===== src/rtl/task4_2_pkg.sv =====
// Shared constants and types for the task4_2 serial CRC-32 framer.
// Optional feature macro: CRC_INV_EN (all-ones CRC init and final inversion).
package task4_2_pkg;

    localparam logic [31:0] PREAMBLE_DEF = 32'hAA55_AA55;
    localparam logic [31:0] POLY_DEF     = 32'h04C1_1DB7;
    localparam int          NBITS        = 32;

    // Counter value seen on the edge that samples the final payload bit
    localparam logic [4:0]  LAST_BIT     = 5'(NBITS - 1);

    typedef enum logic [1:0] {
        IDLE,
        SHIFT,
        DONE
    } state_t;

`ifdef CRC_INV_EN
    localparam logic [31:0] CRC_INIT     = 32'hFFFF_FFFF;
    localparam logic [31:0] CRC_XOROUT   = 32'hFFFF_FFFF;
`else
    localparam logic [31:0] CRC_INIT     = 32'h0000_0000;
    localparam logic [31:0] CRC_XOROUT   = 32'h0000_0000;
`endif

endpackage


===== src/rtl/crc32_serial_step.sv =====
// One bit-step of an MSB-first, non-reflected CRC-32 LFSR.
// Ports: crc_in (current register), bit_in (next message bit), crc_out (updated register).
module crc32_serial_step
    import task4_2_pkg::*;
(
    input  logic [31:0] crc_in,
    input  logic        bit_in,
    output logic [31:0] crc_out
);

    logic fb;

    assign fb      = crc_in[31] ^ bit_in;
    assign crc_out = {crc_in[30:0], 1'b0} ^ (fb ? POLY_DEF : 32'h0);

endmodule


===== src/rtl/task4_2.sv =====
// Serial-in CRC-32 transmitter framer: 32 payload bits after a start strobe
// become {PREAMBLE, payload, crc} on yout, flagged by done.
// Ports: clk, rst_n (async active-low), start, data (serial, MSB first),
//        yout[95:0] (registered frame), done (registered frame-valid).
// Macro CRC_INV_EN selects all-ones CRC init and final inversion.
module task4_2
    import task4_2_pkg::*;
(
    input  logic        clk,
    input  logic        rst_n,
    input  logic        start,
    input  logic        data,
    output logic [95:0] yout,
    output logic        done
);

    state_t      state;
    state_t      state_nx;
    logic [4:0]  cnt;
    logic [31:0] sr;
    logic [31:0] sr_nx;
    logic [31:0] fec2;
    logic [31:0] fec2_nx;
    logic        last;

    assign sr_nx = {sr[30:0], data};
    assign last  = (cnt == LAST_BIT);

    crc32_serial_step u_step (
        .crc_in  (fec2),
        .bit_in  (data),
        .crc_out (fec2_nx)
    );

    always_ff @(posedge clk or negedge rst_n) begin
        if (!rst_n) begin
            state <= IDLE;
        end else begin
            state <= state_nx;
        end
    end

    always_comb begin
        state_nx = state;
        case (state)
            IDLE:    if (start) state_nx = SHIFT;
            SHIFT:   if (last)  state_nx = DONE;
            DONE:    if (start) state_nx = SHIFT;
            default: state_nx = IDLE;
        endcase
    end

    always_ff @(posedge clk or negedge rst_n) begin
        if (!rst_n) begin
            cnt  <= '0;
            sr   <= '0;
            fec2 <= CRC_INIT;
            yout <= '0;
            done <= 1'b0;
        end else begin
            case (state)
                IDLE, DONE: begin
                    // yout keeps the previous frame until the new one completes
                    if (start) begin
                        cnt  <= '0;
                        fec2 <= CRC_INIT;
                        done <= 1'b0;
                    end
                end
                SHIFT: begin
                    sr   <= sr_nx;
                    fec2 <= fec2_nx;
                    cnt  <= cnt + 5'd1;
                    if (last) begin
                        yout <= {PREAMBLE_DEF, sr_nx, fec2_nx ^ CRC_XOROUT};
                        done <= 1'b1;
                    end
                end
                default: begin
                    cnt <= '0;
                end
            endcase
        end
    end

endmodule


===== config.mk =====
export PLATFORM = asap7
export DESIGN_NAME = task4_2
export DESIGN_NICKNAME = d
export VERILOG_FILES = /design/src/rtl/task4_2_pkg.sv /design/src/rtl/crc32_serial_step.sv /design/src/rtl/task4_2.sv
export SDC_FILE = /design/constraint.sdc
export NUM_CORES = 1
export LEC_CHECK = 0
export ABC_AREA = 1
export ABC_CLOCK_PERIOD_IN_PS = 200
export BUFFER_PORTS_ARGS = -buffer_cell BUFx4_ASAP7_75t_R
export CORE_UTILIZATION = 35
export CORNER = BC
export DETAILED_ROUTE_END_ITERATION = 12
export GPL_TIMING_DRIVEN = 0
export SYNTH_ARGS = -nofsm -noshare
export SYNTH_HDL_FRONTEND = slang
export SYNTH_SLANG_ARGS = --single-unit

===== constraint.sdc =====
# times in ps, capacitances in fF
create_clock -name clk -period 200 [get_ports clk]
set_input_delay 10 -clock clk [delete_from_list [all_inputs] [get_ports clk]]
set_output_delay 10 -clock clk [all_outputs]
set_load 2 [all_outputs]

===== asap7_excerpts/config.mk =====
# Some lines of asap7/config.mk
# The design's config.mk overrides what is set with ?=.
export DONT_USE_CELLS          = *x1p*_ASAP7* *xp*_ASAP7*
export DONT_USE_CELLS          += SDF* ICG*
export MIN_ROUTING_LAYER       ?= M2
export MIN_CLK_ROUTING_LAYER   ?= M4
export MAX_ROUTING_LAYER       ?= M7

===== asap7_excerpts/tech.lef =====
# Some lines of asap7/lef/asap7_tech_1x_201209.lef
LAYER M2
  TYPE ROUTING ;
  DIRECTION HORIZONTAL ;
  WIDTH 0.018 ;
  PITCH 0.045 0.036 ;
END M2
LAYER M3
  TYPE ROUTING ;
  DIRECTION VERTICAL ;
  PITCH 0.036 ;
  WIDTH 0.018 ;
END M3
LAYER M4
  TYPE ROUTING ;
  DIRECTION HORIZONTAL ;
  PITCH 0.048 ;
  WIDTH 0.024 ;
END M4
LAYER M5
  TYPE ROUTING ;
  DIRECTION VERTICAL ;
  PITCH 0.048 ;
  WIDTH 0.024 ;
END M5
LAYER M6
  TYPE ROUTING ;
  DIRECTION HORIZONTAL ;
  PITCH 0.064 ;
  WIDTH 0.032 ;
END M6
LAYER M7
  TYPE ROUTING ;
  DIRECTION VERTICAL ;
  PITCH 0.064 ;
  WIDTH 0.032 ;
  TYPE ROUTING ;
  DIRECTION VERTICAL ;
END M7
# Some lines of asap7/lef/asap7sc7p5t_28_R_1x_220121a.lef
SITE asap7sc7p5t
  CLASS CORE ;
  SIZE 0.054 BY 0.270 ;
END asap7sc7p5t

===== asap7_excerpts/setRC.tcl =====
# Some lines of asap7/setRC.tcl
# kohm/um and fF/um, for estimates until the routed wires are extracted.
set_layer_rc -layer M2 -resistance 4.62311E-02 -capacitance 1.84542E-01
set_layer_rc -layer M3 -resistance 3.63251E-02 -capacitance 1.53955E-01
set_layer_rc -layer M4 -resistance 2.03083E-02 -capacitance 1.89434E-01
set_layer_rc -layer M5 -resistance 1.93005E-02 -capacitance 1.71593E-01
set_layer_rc -layer M6 -resistance 1.18619E-02 -capacitance 1.76146E-01
set_layer_rc -layer M7 -resistance 1.25311E-02 -capacitance 1.47030E-01
set_wire_rc -signal -resistance 3.23151E-02 -capacitance 1.73323E-01
set_wire_rc -clock -resistance 5.13971E-02 -capacitance 1.44549E-01

===== asap7_excerpts/cells.lib =====
/* Parts of the Liberty data used for synthesis and timing (excerpt, values as in the source).
   Cells: for some kinds of gate, the type with the most total area after synthesis of the first
   run. It also covers part of the worst setup path after synthesis of the first run. Delay tables
   are given for some arcs of that path, cut to the rows and columns near its slews and loads. Where
   several tables fit an arc's edges, the slowest sets its delay; tables that set no delay on this
   path are left out. The other tables are samples, cut to their first index points. All files have
   the units and conditions of the first. Everything else is left out. */
/* asap7/lib/NLDM/asap7sc7p5t_AO_RVT_FF_nldm_211120.lib.gz */
library (asap7sc7p5t_AO_RVT_FF_nldm_211120) {
  delay_model : table_lookup;
  capacitive_load_unit (1,ff);
  leakage_power_unit : "1pW";
  time_unit : "1ps";
  voltage_unit : "1V";
  nom_temperature : 0;
  nom_voltage : 0.77;
  operating_conditions (PVT_0P77V_0C) {
    process : 1;
    temperature : 0;
    voltage : 0.77;
  }
  cell (AOI21x1_ASAP7_75t_R) {
    area : 0.11664;
    leakage_power () {
      value : 80.7926;
    }
    pin (Y) {
      direction : output;
      function : "(!A1 * !B) + (!A2 * !B)";
    }
    pin (A1) {
      direction : input;
      capacitance : 1.23979;
    }
    pin (A2) {
      direction : input;
      capacitance : 1.08977;
    }
    pin (B) {
      direction : input;
      capacitance : 1.24162;
    }
  }
}
/* asap7/lib/NLDM/asap7sc7p5t_INVBUF_RVT_FF_nldm_220122.lib.gz */
library (asap7sc7p5t_INVBUF_RVT_FF_nldm_211120) {
  lu_table_template (delay_template_7x7_x1) {
    variable_1 : input_net_transition;
    variable_2 : total_output_net_capacitance;
  }
  cell (BUFx3_ASAP7_75t_R) {
    area : 0.08748;
    pin (Y) {
      direction : output;
      function : "A";
      timing () {
        related_pin : "A";
        timing_sense : positive_unate;
        timing_type : combinational;
        cell_rise (delay_template_7x7_x1) {
          index_1 ("20, 40");
          index_2 ("5.76, 11.52, 23.04");
          values ( \
            "20.3944, 25.6585, 35.9459", \
            "24.0605, 29.4169, 39.6587" \
          );
        }
      }
    }
    pin (A) {
      direction : input;
      capacitance : 0.693513;
    }
  }
  cell (BUFx4f_ASAP7_75t_R) {
    area : 0.11664;
    pin (Y) {
      direction : output;
      function : "A";
      timing () {
        related_pin : "A";
        timing_sense : positive_unate;
        timing_type : combinational;
        cell_rise (delay_template_7x7_x1) {
          index_1 ("20, 40, 80");
          index_2 ("11.52, 23.04, 46.08");
          values ( \
            "22.9114, 30.6994, 46.1162", \
            "26.6022, 34.4183, 49.7349", \
            "31.3138, 39.1636, 54.6129" \
          );
        }
      }
    }
    pin (A) {
      direction : input;
      capacitance : 1.08995;
    }
  }
}
/* asap7/lib/NLDM/asap7sc7p5t_OA_RVT_FF_nldm_211120.lib.gz */
library (asap7sc7p5t_OA_RVT_FF_nldm_211120) {
  lu_table_template (delay_template_7x7_x1) {
    variable_1 : input_net_transition;
    variable_2 : total_output_net_capacitance;
  }
  cell (OAI21x1_ASAP7_75t_R) {
    area : 0.11664;
    pin (Y) {
      direction : output;
      function : "(!A1 * !A2) + (!B)";
      timing () {
        related_pin : "A2";
        timing_sense : negative_unate;
        timing_type : combinational;
        cell_fall (delay_template_7x7_x1) {
          index_1 ("20, 40");
          index_2 ("0.72, 1.44");
          values ( \
            "8.36556, 10.1542", \
            "10.1684, 12.3779" \
          );
        }
      }
      timing () {
        related_pin : "B";
        timing_sense : negative_unate;
        timing_type : combinational;
        when : "(!A1 * A2)";
        cell_rise (delay_template_7x7_x1) {
          index_1 ("5, 10, 20");
          index_2 ("0.72, 1.44");
          values ( \
            "4.5153, 5.54415", \
            "5.77036, 7.0775", \
            "7.50921, 9.28714" \
          );
        }
      }
    }
    pin (A1) {
      direction : input;
      capacitance : 1.23921;
    }
    pin (A2) {
      direction : input;
      capacitance : 1.07892;
    }
    pin (B) {
      direction : input;
      capacitance : 1.37889;
    }
  }
}
/* asap7/lib/NLDM/asap7sc7p5t_SIMPLE_RVT_FF_nldm_211120.lib.gz */
library (asap7sc7p5t_SIMPLE_RVT_FF_nldm_250407) {
  lu_table_template (delay_template_7x7) {
    variable_1 : input_net_transition;
    variable_2 : total_output_net_capacitance;
  }
  power_lut_template (power_template_7x7) {
    variable_1 : input_transition_time;
    variable_2 : total_output_net_capacitance;
  }
  cell (NAND3x1_ASAP7_75t_R) {
    area : 0.16038;
    pin (Y) {
      direction : output;
      function : "(!A) + (!B) + (!C)";
      timing () {
        related_pin : "A";
        timing_sense : negative_unate;
        timing_type : combinational;
        cell_rise (delay_template_7x7) {
          index_1 ("10, 20, 40, 80");
          index_2 ("1.44, 2.88");
          values ( \
            "10.8343, 14.9172", \
            "13.8669, 18.2093", \
            "18.2424, 23.8799", \
            "24.7138, 32.1917" \
          );
        }
      }
    }
    pin (A) {
      direction : input;
      capacitance : 1.42068;
    }
    pin (B) {
      direction : input;
      capacitance : 1.38196;
    }
    pin (C) {
      direction : input;
      capacitance : 1.33341;
    }
  }
  cell (NOR2x2_ASAP7_75t_R) {
    area : 0.1458;
    pin (Y) {
      direction : output;
      function : "(!A * !B)";
      timing () {
        related_pin : "A";
        timing_sense : negative_unate;
        timing_type : combinational;
        cell_fall (delay_template_7x7) {
          index_1 ("10, 20, 40");
          index_2 ("2.88, 5.76");
          values ( \
            "10.2645, 13.7471", \
            "13.02, 16.8879", \
            "16.8085, 21.8272" \
          );
        }
      }
    }
    pin (A) {
      direction : input;
      capacitance : 2.10831;
    }
    pin (B) {
      direction : input;
      capacitance : 2.22658;
    }
  }
  cell (NOR3x1_ASAP7_75t_R) {
    area : 0.16038;
    cell_leakage_power : 48.4867;
    leakage_power () {
      value : 48.4867;
    }
    pin (Y) {
      direction : output;
      function : "(!A * !B * !C)";
      internal_power () {
        related_pin : "C";
        rise_power (power_template_7x7) {
          index_1 ("5, 10");
          index_2 ("0.72, 1.44, 2.88");
          values ( \
            "1.27169, 1.27575, 1.27766", \
            "1.26203, 1.26694, 1.27204" \
          );
        }
      }
    }
    pin (A) {
      direction : input;
      capacitance : 1.43523;
    }
    pin (B) {
      direction : input;
      capacitance : 1.39649;
    }
    pin (C) {
      direction : input;
      capacitance : 1.3572;
    }
  }
}
/* asap7/lib/NLDM/asap7sc7p5t_SEQ_RVT_FF_nldm_220123.lib */
library (asap7sc7p5t_SEQ_RVT_FF_nldm_220123) {
  lu_table_template (delay_template_7x7) {
    variable_1 : input_net_transition;
    variable_2 : total_output_net_capacitance;
  }
  power_lut_template (passive_power_template_7x1) {
    variable_1 : input_transition_time;
  }
  cell (DFFASRHQNx1_ASAP7_75t_R) {
    area : 0.37908;
    leakage_power () {
      value : 190.671;
    }
    pin (QN) {
      direction : output;
      function : "IQN";
      timing () {
        related_pin : "CLK";
        timing_sense : non_unate;
        timing_type : rising_edge;
        cell_rise (delay_template_7x7) {
          index_1 ("5, 10, 20");
          index_2 ("1.44, 2.88, 5.76");
          values ( \
            "40.4758, 46.3054, 55.9834", \
            "42.001, 47.8334, 57.5094", \
            "44.7092, 50.5411, 60.2201" \
          );
        }
      }
    }
    pin (CLK) {
      direction : input;
      capacitance : 0.503152;
      internal_power () {
        when : "(!D * !RESETN * !SETN * !QN)";
        rise_power (passive_power_template_7x1) {
          index_1 ("5, 10, 20");
          values ( \
            "0.3345, 0.32966, 0.324972" \
          );
        }
      }
    }
    pin (D) {
      direction : input;
      capacitance : 0.623429;
    }
    pin (RESETN) {
      direction : input;
      capacitance : 0.802909;
    }
    pin (SETN) {
      direction : input;
      capacitance : 1.16446;
    }
    ff (IQN,IQNN) {
      clear : "!SETN";
      clocked_on : "CLK";
      next_state : "!D";
      preset : "!RESETN";
    }
  }
}

### The excerpt's cells in the synthesized netlist of the first run

Cells by type:

| cell | count | area (um2) |
|---|---|---|
| DFFASRHQNx1 | 136 | 51.555 |
| NOR3x1 | 49 | 7.859 |
| AOI21x1 | 50 | 5.832 |
| OAI21x1 | 45 | 5.249 |
| BUFx3 | 8 | 0.700 |
| NOR2x2 | 2 | 0.292 |
| NAND3x1 | 1 | 0.160 |
| BUFx4f | 1 | 0.117 |
| types not in the excerpt (18) | 368 | 28.752 |
| total | 660 | 100.515 |

### Cell delays on the worst setup path before layout of the first run

No wires, ideal clock.

| launch | value |
|---|---|
| path kind | reg-to-reg |
| clock arrival at the launching flip-flop | 0.0 ps |

Arc by arc:

| cell | pins | edges | slew at the input (ps) | fanout | load (fF) | arc delay (ps) | output arrival (ps) |
|---|---|---|---|---|---|---|---|
| DFFASRHQNx1 | CLK to QN | rise to rise | 0.0 | 4 | 4.81 | 51.3 | 51.3 |
| NOR2x2 | A to Y | rise to fall | 38.4 | 4 | 5.14 | 20.4 | 71.6 |
| NAND3x1 | A to Y | fall to rise | 23.7 | 3 | 2.24 | 17.2 | 88.9 |
| BUFx4f | A to Y | rise to rise | 24.0 | 10 | 13.30 | 24.9 | 113.7 |
| BUFx3 | A to Y | rise to rise | 23.2 | 10 | 10.32 | 25.2 | 138.9 |
| OAI21x1 | A2 to Y | rise to fall | 23.8 | 1 | 1.38 | 10.4 | 149.3 |
| OAI21x1 | B to Y | fall to rise | 14.5 | 1 | 0.62 | 6.3 | 155.6 |

| at the end point | value |
|---|---|
| arrival | 155.6 ps |
| required time | 184.6 ps |
| slack | 29.0 ps |

==> results.sh, run 1 <==
export IMPL_grt_overflow_total=0
export IMPL_grt_pass1_vias=5767
export IMPL_finalCriticalPeriod_ps=191
export IMPL_cts_buffer_depth=2
export IMPL_ys_seq_elements=136
export IMPL_hp_class="input port to flip-flop"
export IMPL_fin_cells=1062
export IMPL_startpoint_type="flip-flop"
export IMPL_die_w_um=18.9
export IMPL_rsz0062_at_grt="false"
export IMPL_setup_viol=0
export IMPL_post_cts_setup_buffer_count=0
export IMPL_powerDensity_nw_per_um2=40500
export IMPL_clk_latency_ps=63
export IMPL_slowest_delay_ps=56
export IMPL_via_per_inst=5.89
export IMPL_dp_cells=1018
export IMPL_ant_nets=0
export IMPL_grt_total_usage_pct=6.64
export IMPL_wl_per_cell_um=1.78
export IMPL_vias=6252
export IMPL_drive_gt1_share_pct=23.8
export IMPL_slowest_stage="DFFASRHQNx1"
export IMPL_htreeDepth=4
export IMPL_placed_area_sq_um=119
export IMPL_route_detailed_drc=0
export IMPL_clockRootBuffer="BUFx4"
export IMPL_fin_nets=929
export IMPL_row_count=62
export IMPL_cts_num_sinks=136
export IMPL_grt_first_pass_wirelength_mm=3.03
export IMPL_cap_violations=0
export IMPL_r2r_slack_ps=9
export IMPL_skew_ps=4.38
export IMPL_start_util_pct=35.5
export IMPL_io_buffers=84
export IMPL_relSlewSlack_pct=75.6
export IMPL_worst_slew_pin_slew_ps=78.0
export IMPL_total_power_mw=5.12
export IMPL_clkTransAtPathRegs_ps=12
export IMPL_finalWeightedCongestion=0.539
export IMPL_peakVddDrop_v=0.00973
export IMPL_syn_avg_cell_area_sq_um=0.152
export IMPL_utilization_pct=44.6
export IMPL_status="completed"
export IMPL_yosysUniqueCellTypes=26
export IMPL_cpMostUsedCell="OAI21x1"
export IMPL_diodes=0
export IMPL_cp_end_kind="flip-flop"
export IMPL_area_delta_synth_final_pct=25.6
export IMPL_path_max_fanout=10
export IMPL_maxSlewViolCount=0
export IMPL_io_pins=101
export IMPL_drtPass1Iterations=3
export IMPL_synth_area_sq_um=101
export IMPL_die_area_sq_um=359
export IMPL_required_ps=247
export IMPL_core_area_sq_um=283
export IMPL_die_y_um=18.9
export IMPL_path_class="flip-flop to flip-flop"
export IMPL_tns_ps=0
export IMPL_wl_m2_um=756
export IMPL_p_leak_nw=58.3
export IMPL_tritoncts="done"
export IMPL_drt_wl_total_mm=1.89
export IMPL_path_cells="NOR2x2 > NAND3x1 > BUFx4f > BUFx3 > OAI21x1 > OAI21x1"
export IMPL_ys_seq_area_share_pct=51.3
export IMPL_post_route_period_util_pct=95.4
export IMPL_hpwl_mm=1.35
export IMPL_cts_buffers=17
export IMPL_cp_arrival_ps=238
export IMPL_final_area_sq_um=126
export IMPL_fmax_ghz=5.24
export IMPL_m4RoutedLength_um=162
export IMPL_wl_m3_um=922
export IMPL_drtIter0Drc=106
export IMPL_grt_max_degree=137
export IMPL_layout_common_cells="DFFASRHQNx1 (136), TIEHIx1 (136), INVx1 (125)"
export IMPL_netlist_instances=660
export IMPL_finalHoldViolCount=0
export IMPL_ys_warn_count=1
## layout make-up
cell class              count  area, sq um
clock inverters            14         1.98
plain buffers              70         5.96
flip-flops and latches    136         51.6
inverters                 127         5.58
repair buffers             96         9.94
multi-input cells         325         37.3
clock buffers              18         3.60
well taps                 124         3.62
fillers                  1480          157
tie cells                 152         6.65
## final timing paths
kind | from | to | depth (start not counted)
max in group asynchronous | rst_n | yout[2] | 7
min reg2reg | done | done | 1
min in group asynchronous | rst_n | yout[48] | 6
max reg2reg | cnt[0] | yout[16] | 6
min | start | done | 5
max | cnt[0] | yout[16] | 6
## synth_stat cells
library cell  count  area (sq um)
BUFx6f            7          1.02
DFFASRHQNx1     136          51.6
BUFx3             8         0.700
AO32x1            1         0.117
NAND2x2           2         0.292
BUFx2            53          3.86
INVx2             1        0.0583
XOR2x2            8          1.28
OA21x2            3         0.306
BUFx12f           1         0.262
NOR2x2            2         0.292
NOR3x1           49          7.86
OAI21x1          45          5.25
TIELOx1           1        0.0437
AO22x1            9          1.18
NOR2x1           84          7.35
AND2x2            1        0.0875
NAND2x1          19          1.66
XNOR2x2           7          1.12
TIEHIx1           1        0.0437
AOI21x1          50          5.83
INVx1           126          5.51
AO21x1           32          2.80
NAND3x1           1         0.160
OAI22x1          12          1.75
BUFx4f            1         0.117
## report_power, final
group	leakage [nW]	internal, mW	switching [mW]
clock network	4.49	0.556	0.484
registers	15.3	1.52	0.230
logic	38.5	1.04	1.28
## critical path: cells and delay by family, from the launching register on
kind	cells	cell delay, ps
AOI/OAI and AO/OA	2	19
buffers and inverters	2	54
DFF	1	56
and+or+nand+nor	2	40
## metal layers
layer | vias up | share of wire [%] | global-route usage (%)
M7 | - | 0 | 0
M4 | 71 | 8.6 | 2.55
M3 | 273 | 49 | 12.6
M5 | 0 | 2.7 | 1.81
M6 | 0 | 0 | 0
M1 | 2395 | - | -
M2 | 3513 | 40 | 15.8
## stage by stage
| step | worst slack, ps | hold slack (ps) |
|---|---|---|
| after floorplan | 29.0 | -6.90 |
| after global placement | 14.9 | 36.1 |
| after detailed placement | 13.1 | 36.0 |
| after CTS | 3.39 | 1.06 |
| after global routing | 1.08 | 0.692 |
| final | 9.14 | 2.59 |
## sequential cells by signal, summed over array words and instances, names as in the netlist
name / count
fec2: 32
done: 1
state: 2
yout: 65
cnt: 5
sr: 31
## timing repair
action,4_1_cts,5_1_grt
setup endpoints to repair,0,15
hold buffers,7,3
endpoints found under the hold margin,27,69
resized for setup,0,1
## logic make-up after synthesis
group                     share of synthesized area [%]
buffers and inverters                              11.5
and+or+nand+nor                                    17.6
AOI/OAI and AO/OA                                  17.1
DFF                                                51.3
xor gates and xnor gates                           2.39
other                                            0.0870
(Power assumes the default switching activity.)
==> run 2: changes to the inputs <==
--- a/config.mk
+++ b/config.mk
@@ -5,7 +5,6 @@
 export SDC_FILE = /design/constraint.sdc
 export NUM_CORES = 1
 export LEC_CHECK = 0
-export ABC_AREA = 1
 export ABC_CLOCK_PERIOD_IN_PS = 200
 export BUFFER_PORTS_ARGS = -buffer_cell BUFx4_ASAP7_75t_R
 export CORE_UTILIZATION = 35
==> run 2 against run 1 <==
Net effect:
- cell area decreased by 4.2%
- first-iteration DRC count grew 37%
- global-route usage up 0.22 points
- critical path type unchanged
- register-to-register slack lost 5 ps
- routed wire length is 1.1% lower
- sequential share of layout area up 1.8 points
==> results.sh, run 2 <==
export IMPL_clk_latency_ps=62
export IMPL_status="completed"
export IMPL_row_count=60
export IMPL_cts_buffers=17
export IMPL_io_buffers=84
export IMPL_drt_wl_total_mm=1.87
export IMPL_yosysTopAreaCell="DFFASRHQNx1"
export IMPL_ys_warn_count=1
export IMPL_rsz0062_at_grt="true"
export IMPL_cp_arrival_ps=242
export IMPL_syn_avg_cell_area_sq_um=0.156
export IMPL_setup_viol=0
export IMPL_netlist_instances=605
export IMPL_powerDensity_nw_per_um2=40300
export IMPL_core_area_sq_um=266
export IMPL_tns_ps=0
export IMPL_final_area_sq_um=121
export IMPL_worst_slew_pin_slew_ps=151
export IMPL_path_class="flip-flop to flip-flop"
export IMPL_placed_area_sq_um=113
export IMPL_via_per_inst=6.20
export IMPL_synthDominantCellAreaShare_pct=54.5
export IMPL_grt_pass1_vias=5796
export IMPL_fmax_ghz=5.10
export IMPL_vias=6258
export IMPL_required_ps=246
export IMPL_grt_overflow_total=0
export IMPL_skew_ps=4.71
export IMPL_synthArstFlopShare_pct=100
export IMPL_wl_per_cell_um=1.85
export IMPL_cap_violations=0
export IMPL_drive_gt1_share_pct=33.7
export IMPL_diodes=0
export IMPL_p_leak_nw=63.5
export IMPL_drtPass1Iterations=4
export IMPL_hpwl_mm=1.27
export IMPL_finalWeightedCongestion=0.541
export IMPL_cts_buffer_depth=2
export IMPL_synth_most_common_cell="DFFASRHQNx1"
export IMPL_grt_max_degree=137
export IMPL_reg_top3="yout (65), fec2 (32), sr (31)"
export IMPL_drtIter0Drc=145
export IMPL_fin_cells=1009
export IMPL_fin_ws_ps=3.93
export IMPL_synth_commonest_cells="DFFASRHQNx1 (136), INVx1 (121), BUFx2 (71)"
export IMPL_peakVddDrop_v=0.0142
export IMPL_htreeDepth=4
export IMPL_path_max_fanout=10
export IMPL_synth_area_sq_um=94.7
export IMPL_fin_nets=880
export IMPL_tritoncts="done"
export IMPL_layout_common_cells="DFFASRHQNx1 (136), TIEHIx1 (136), INVx1 (119)"
export IMPL_post_route_period_util_pct=98.0
export IMPL_io_pins=101
export IMPL_die_area_sq_um=340
export IMPL_dpl_worst_slack_ps=-4.36
export IMPL_cts_num_sinks=136
export IMPL_clockRootBuffer="BUFx4"
export IMPL_synth_area_leaders="DFFASRHQNx1 (54%), OR4x1 (5.7%), INVx1 (5.6%)"
export IMPL_finalHoldViolCount=0
export IMPL_relSlewSlack_pct=52.9
export IMPL_die_y_um=18.4
export IMPL_ys_seq_elements=136
export IMPL_cp_end_kind="flip-flop"
export IMPL_largest_reg_flops=65
export IMPL_whs_ps=4.22
export IMPL_area_delta_synth_final_pct=27.8
export IMPL_dp_cells=959
export IMPL_maxSlewViolCount=0
export IMPL_ys_seq_area_share_pct=54.5
export IMPL_top_register="yout"
export IMPL_ant_nets=0
export IMPL_startpoint_type="flip-flop"
export IMPL_clkTransAtPathRegs_ps=12
export IMPL_hp_class="input port to flip-flop"
export IMPL_route_detailed_drc=0
export IMPL_finalCriticalPeriod_ps=196
export IMPL_yosysUniqueCellTypes=27
export IMPL_die_w_um=18.4
export IMPL_grt_first_pass_wirelength_mm=3.02
export IMPL_ys_flop_type="DFFASRHQNx1"
export IMPL_grt_total_usage_pct=6.86
export IMPL_start_util_pct=35.6
## run 2: cell types whose count changed after synthesis, moves of 30 or more
cell	delta
NOR3x1	-48
OA21x2	+48
OR4x1	+53
OAI21x1	-40
AO21x1	-30
NOR2x1	-84
AND3x1	+34
## run 2: area by class of cell
cell class | count | area (sq um)
tie | 152 | 6.65
inverter | 121 | 5.32
sequential | 136 | 51.6
clock inverter | 4 | 0.321
timing repair buffer | 102 | 10.5
tap | 120 | 3.50
clock buffer | 28 | 5.21
buffer | 80 | 6.58
multi-input combinational | 266 | 31.4
fill | 1344 | 145
## run 2: report_power, final
group	switching, mW	internal (mW)	total (mW)
clock network	0.410	0.717	1.13
registers	0.317	1.50	1.82
logic	0.938	0.988	1.93
total	1.66	3.21	4.87
## run 2: cell families after synthesis
logic type / after synthesis / share of synthesized area, %
AO/OA/AOI/OAI: 147 / 19.7
XOR/XNOR: 15 / 2.54
buffers and inverters: 201 / 12.3
flip-flops: 136 / 54.5
other: 2 / 0.0924
AND/OR/NAND/NOR: 104 / 10.9
## run 2: worst max-delay path, stage by stage, from the launching register on
cell,delay (ps)
DFFASRHQNx1,38
BUFx2,27
INVx1,13
BUFx2,26
NAND2x2,21
BUFx3,29
OAI22x1,17
## run 2: repair_timing
item	CTS	global route
gates resized for setup	2	7
hold endpoints to repair	11	67
setup buffers	1	5
setup endpoints to repair	46	101
hold buffers	6	4
pin swaps	0	2
## run 2: layer usage
layer	GRT usage (%)	share of wire, %	vias up	wire length [um]
M7	0	0	-	0
M5	1.63	2.3	0	43
M1	-	-	2365	-
M3	13.3	49	298	924
M4	2.29	6.8	75	128
M6	0	0	0	0
M2	16.6	41	3520	775
## run 2: path summary, 6_finish.rpt
check / slack, ps / startpoint / to / depth (start not counted)
setup / recovery: 4 / state[0] / fec2[2] / 6
hold / removal: 4 / data / yout[32] / 4
setup reg to reg: 4 / state[0] / fec2[2] / 6
hold reg to reg: 38 / yout[0] / yout[0] / 1
max in group asynchronous: 88 / rst_n / yout[60] / 7
min in group asynchronous: 11 / rst_n / yout[18] / 6
## run 2: stage by stage
stage / utilization [%] / power (mW)
6_report: 45.5 / 4.87
4_1_cts: 44.9 / 4.88
3_3_place_gp: 42.6 / 3.72
3_5_place_dp: 42.6 / 3.74
5_1_grt: 45.5 / 5.04
2_1_floorplan: - / 3.28
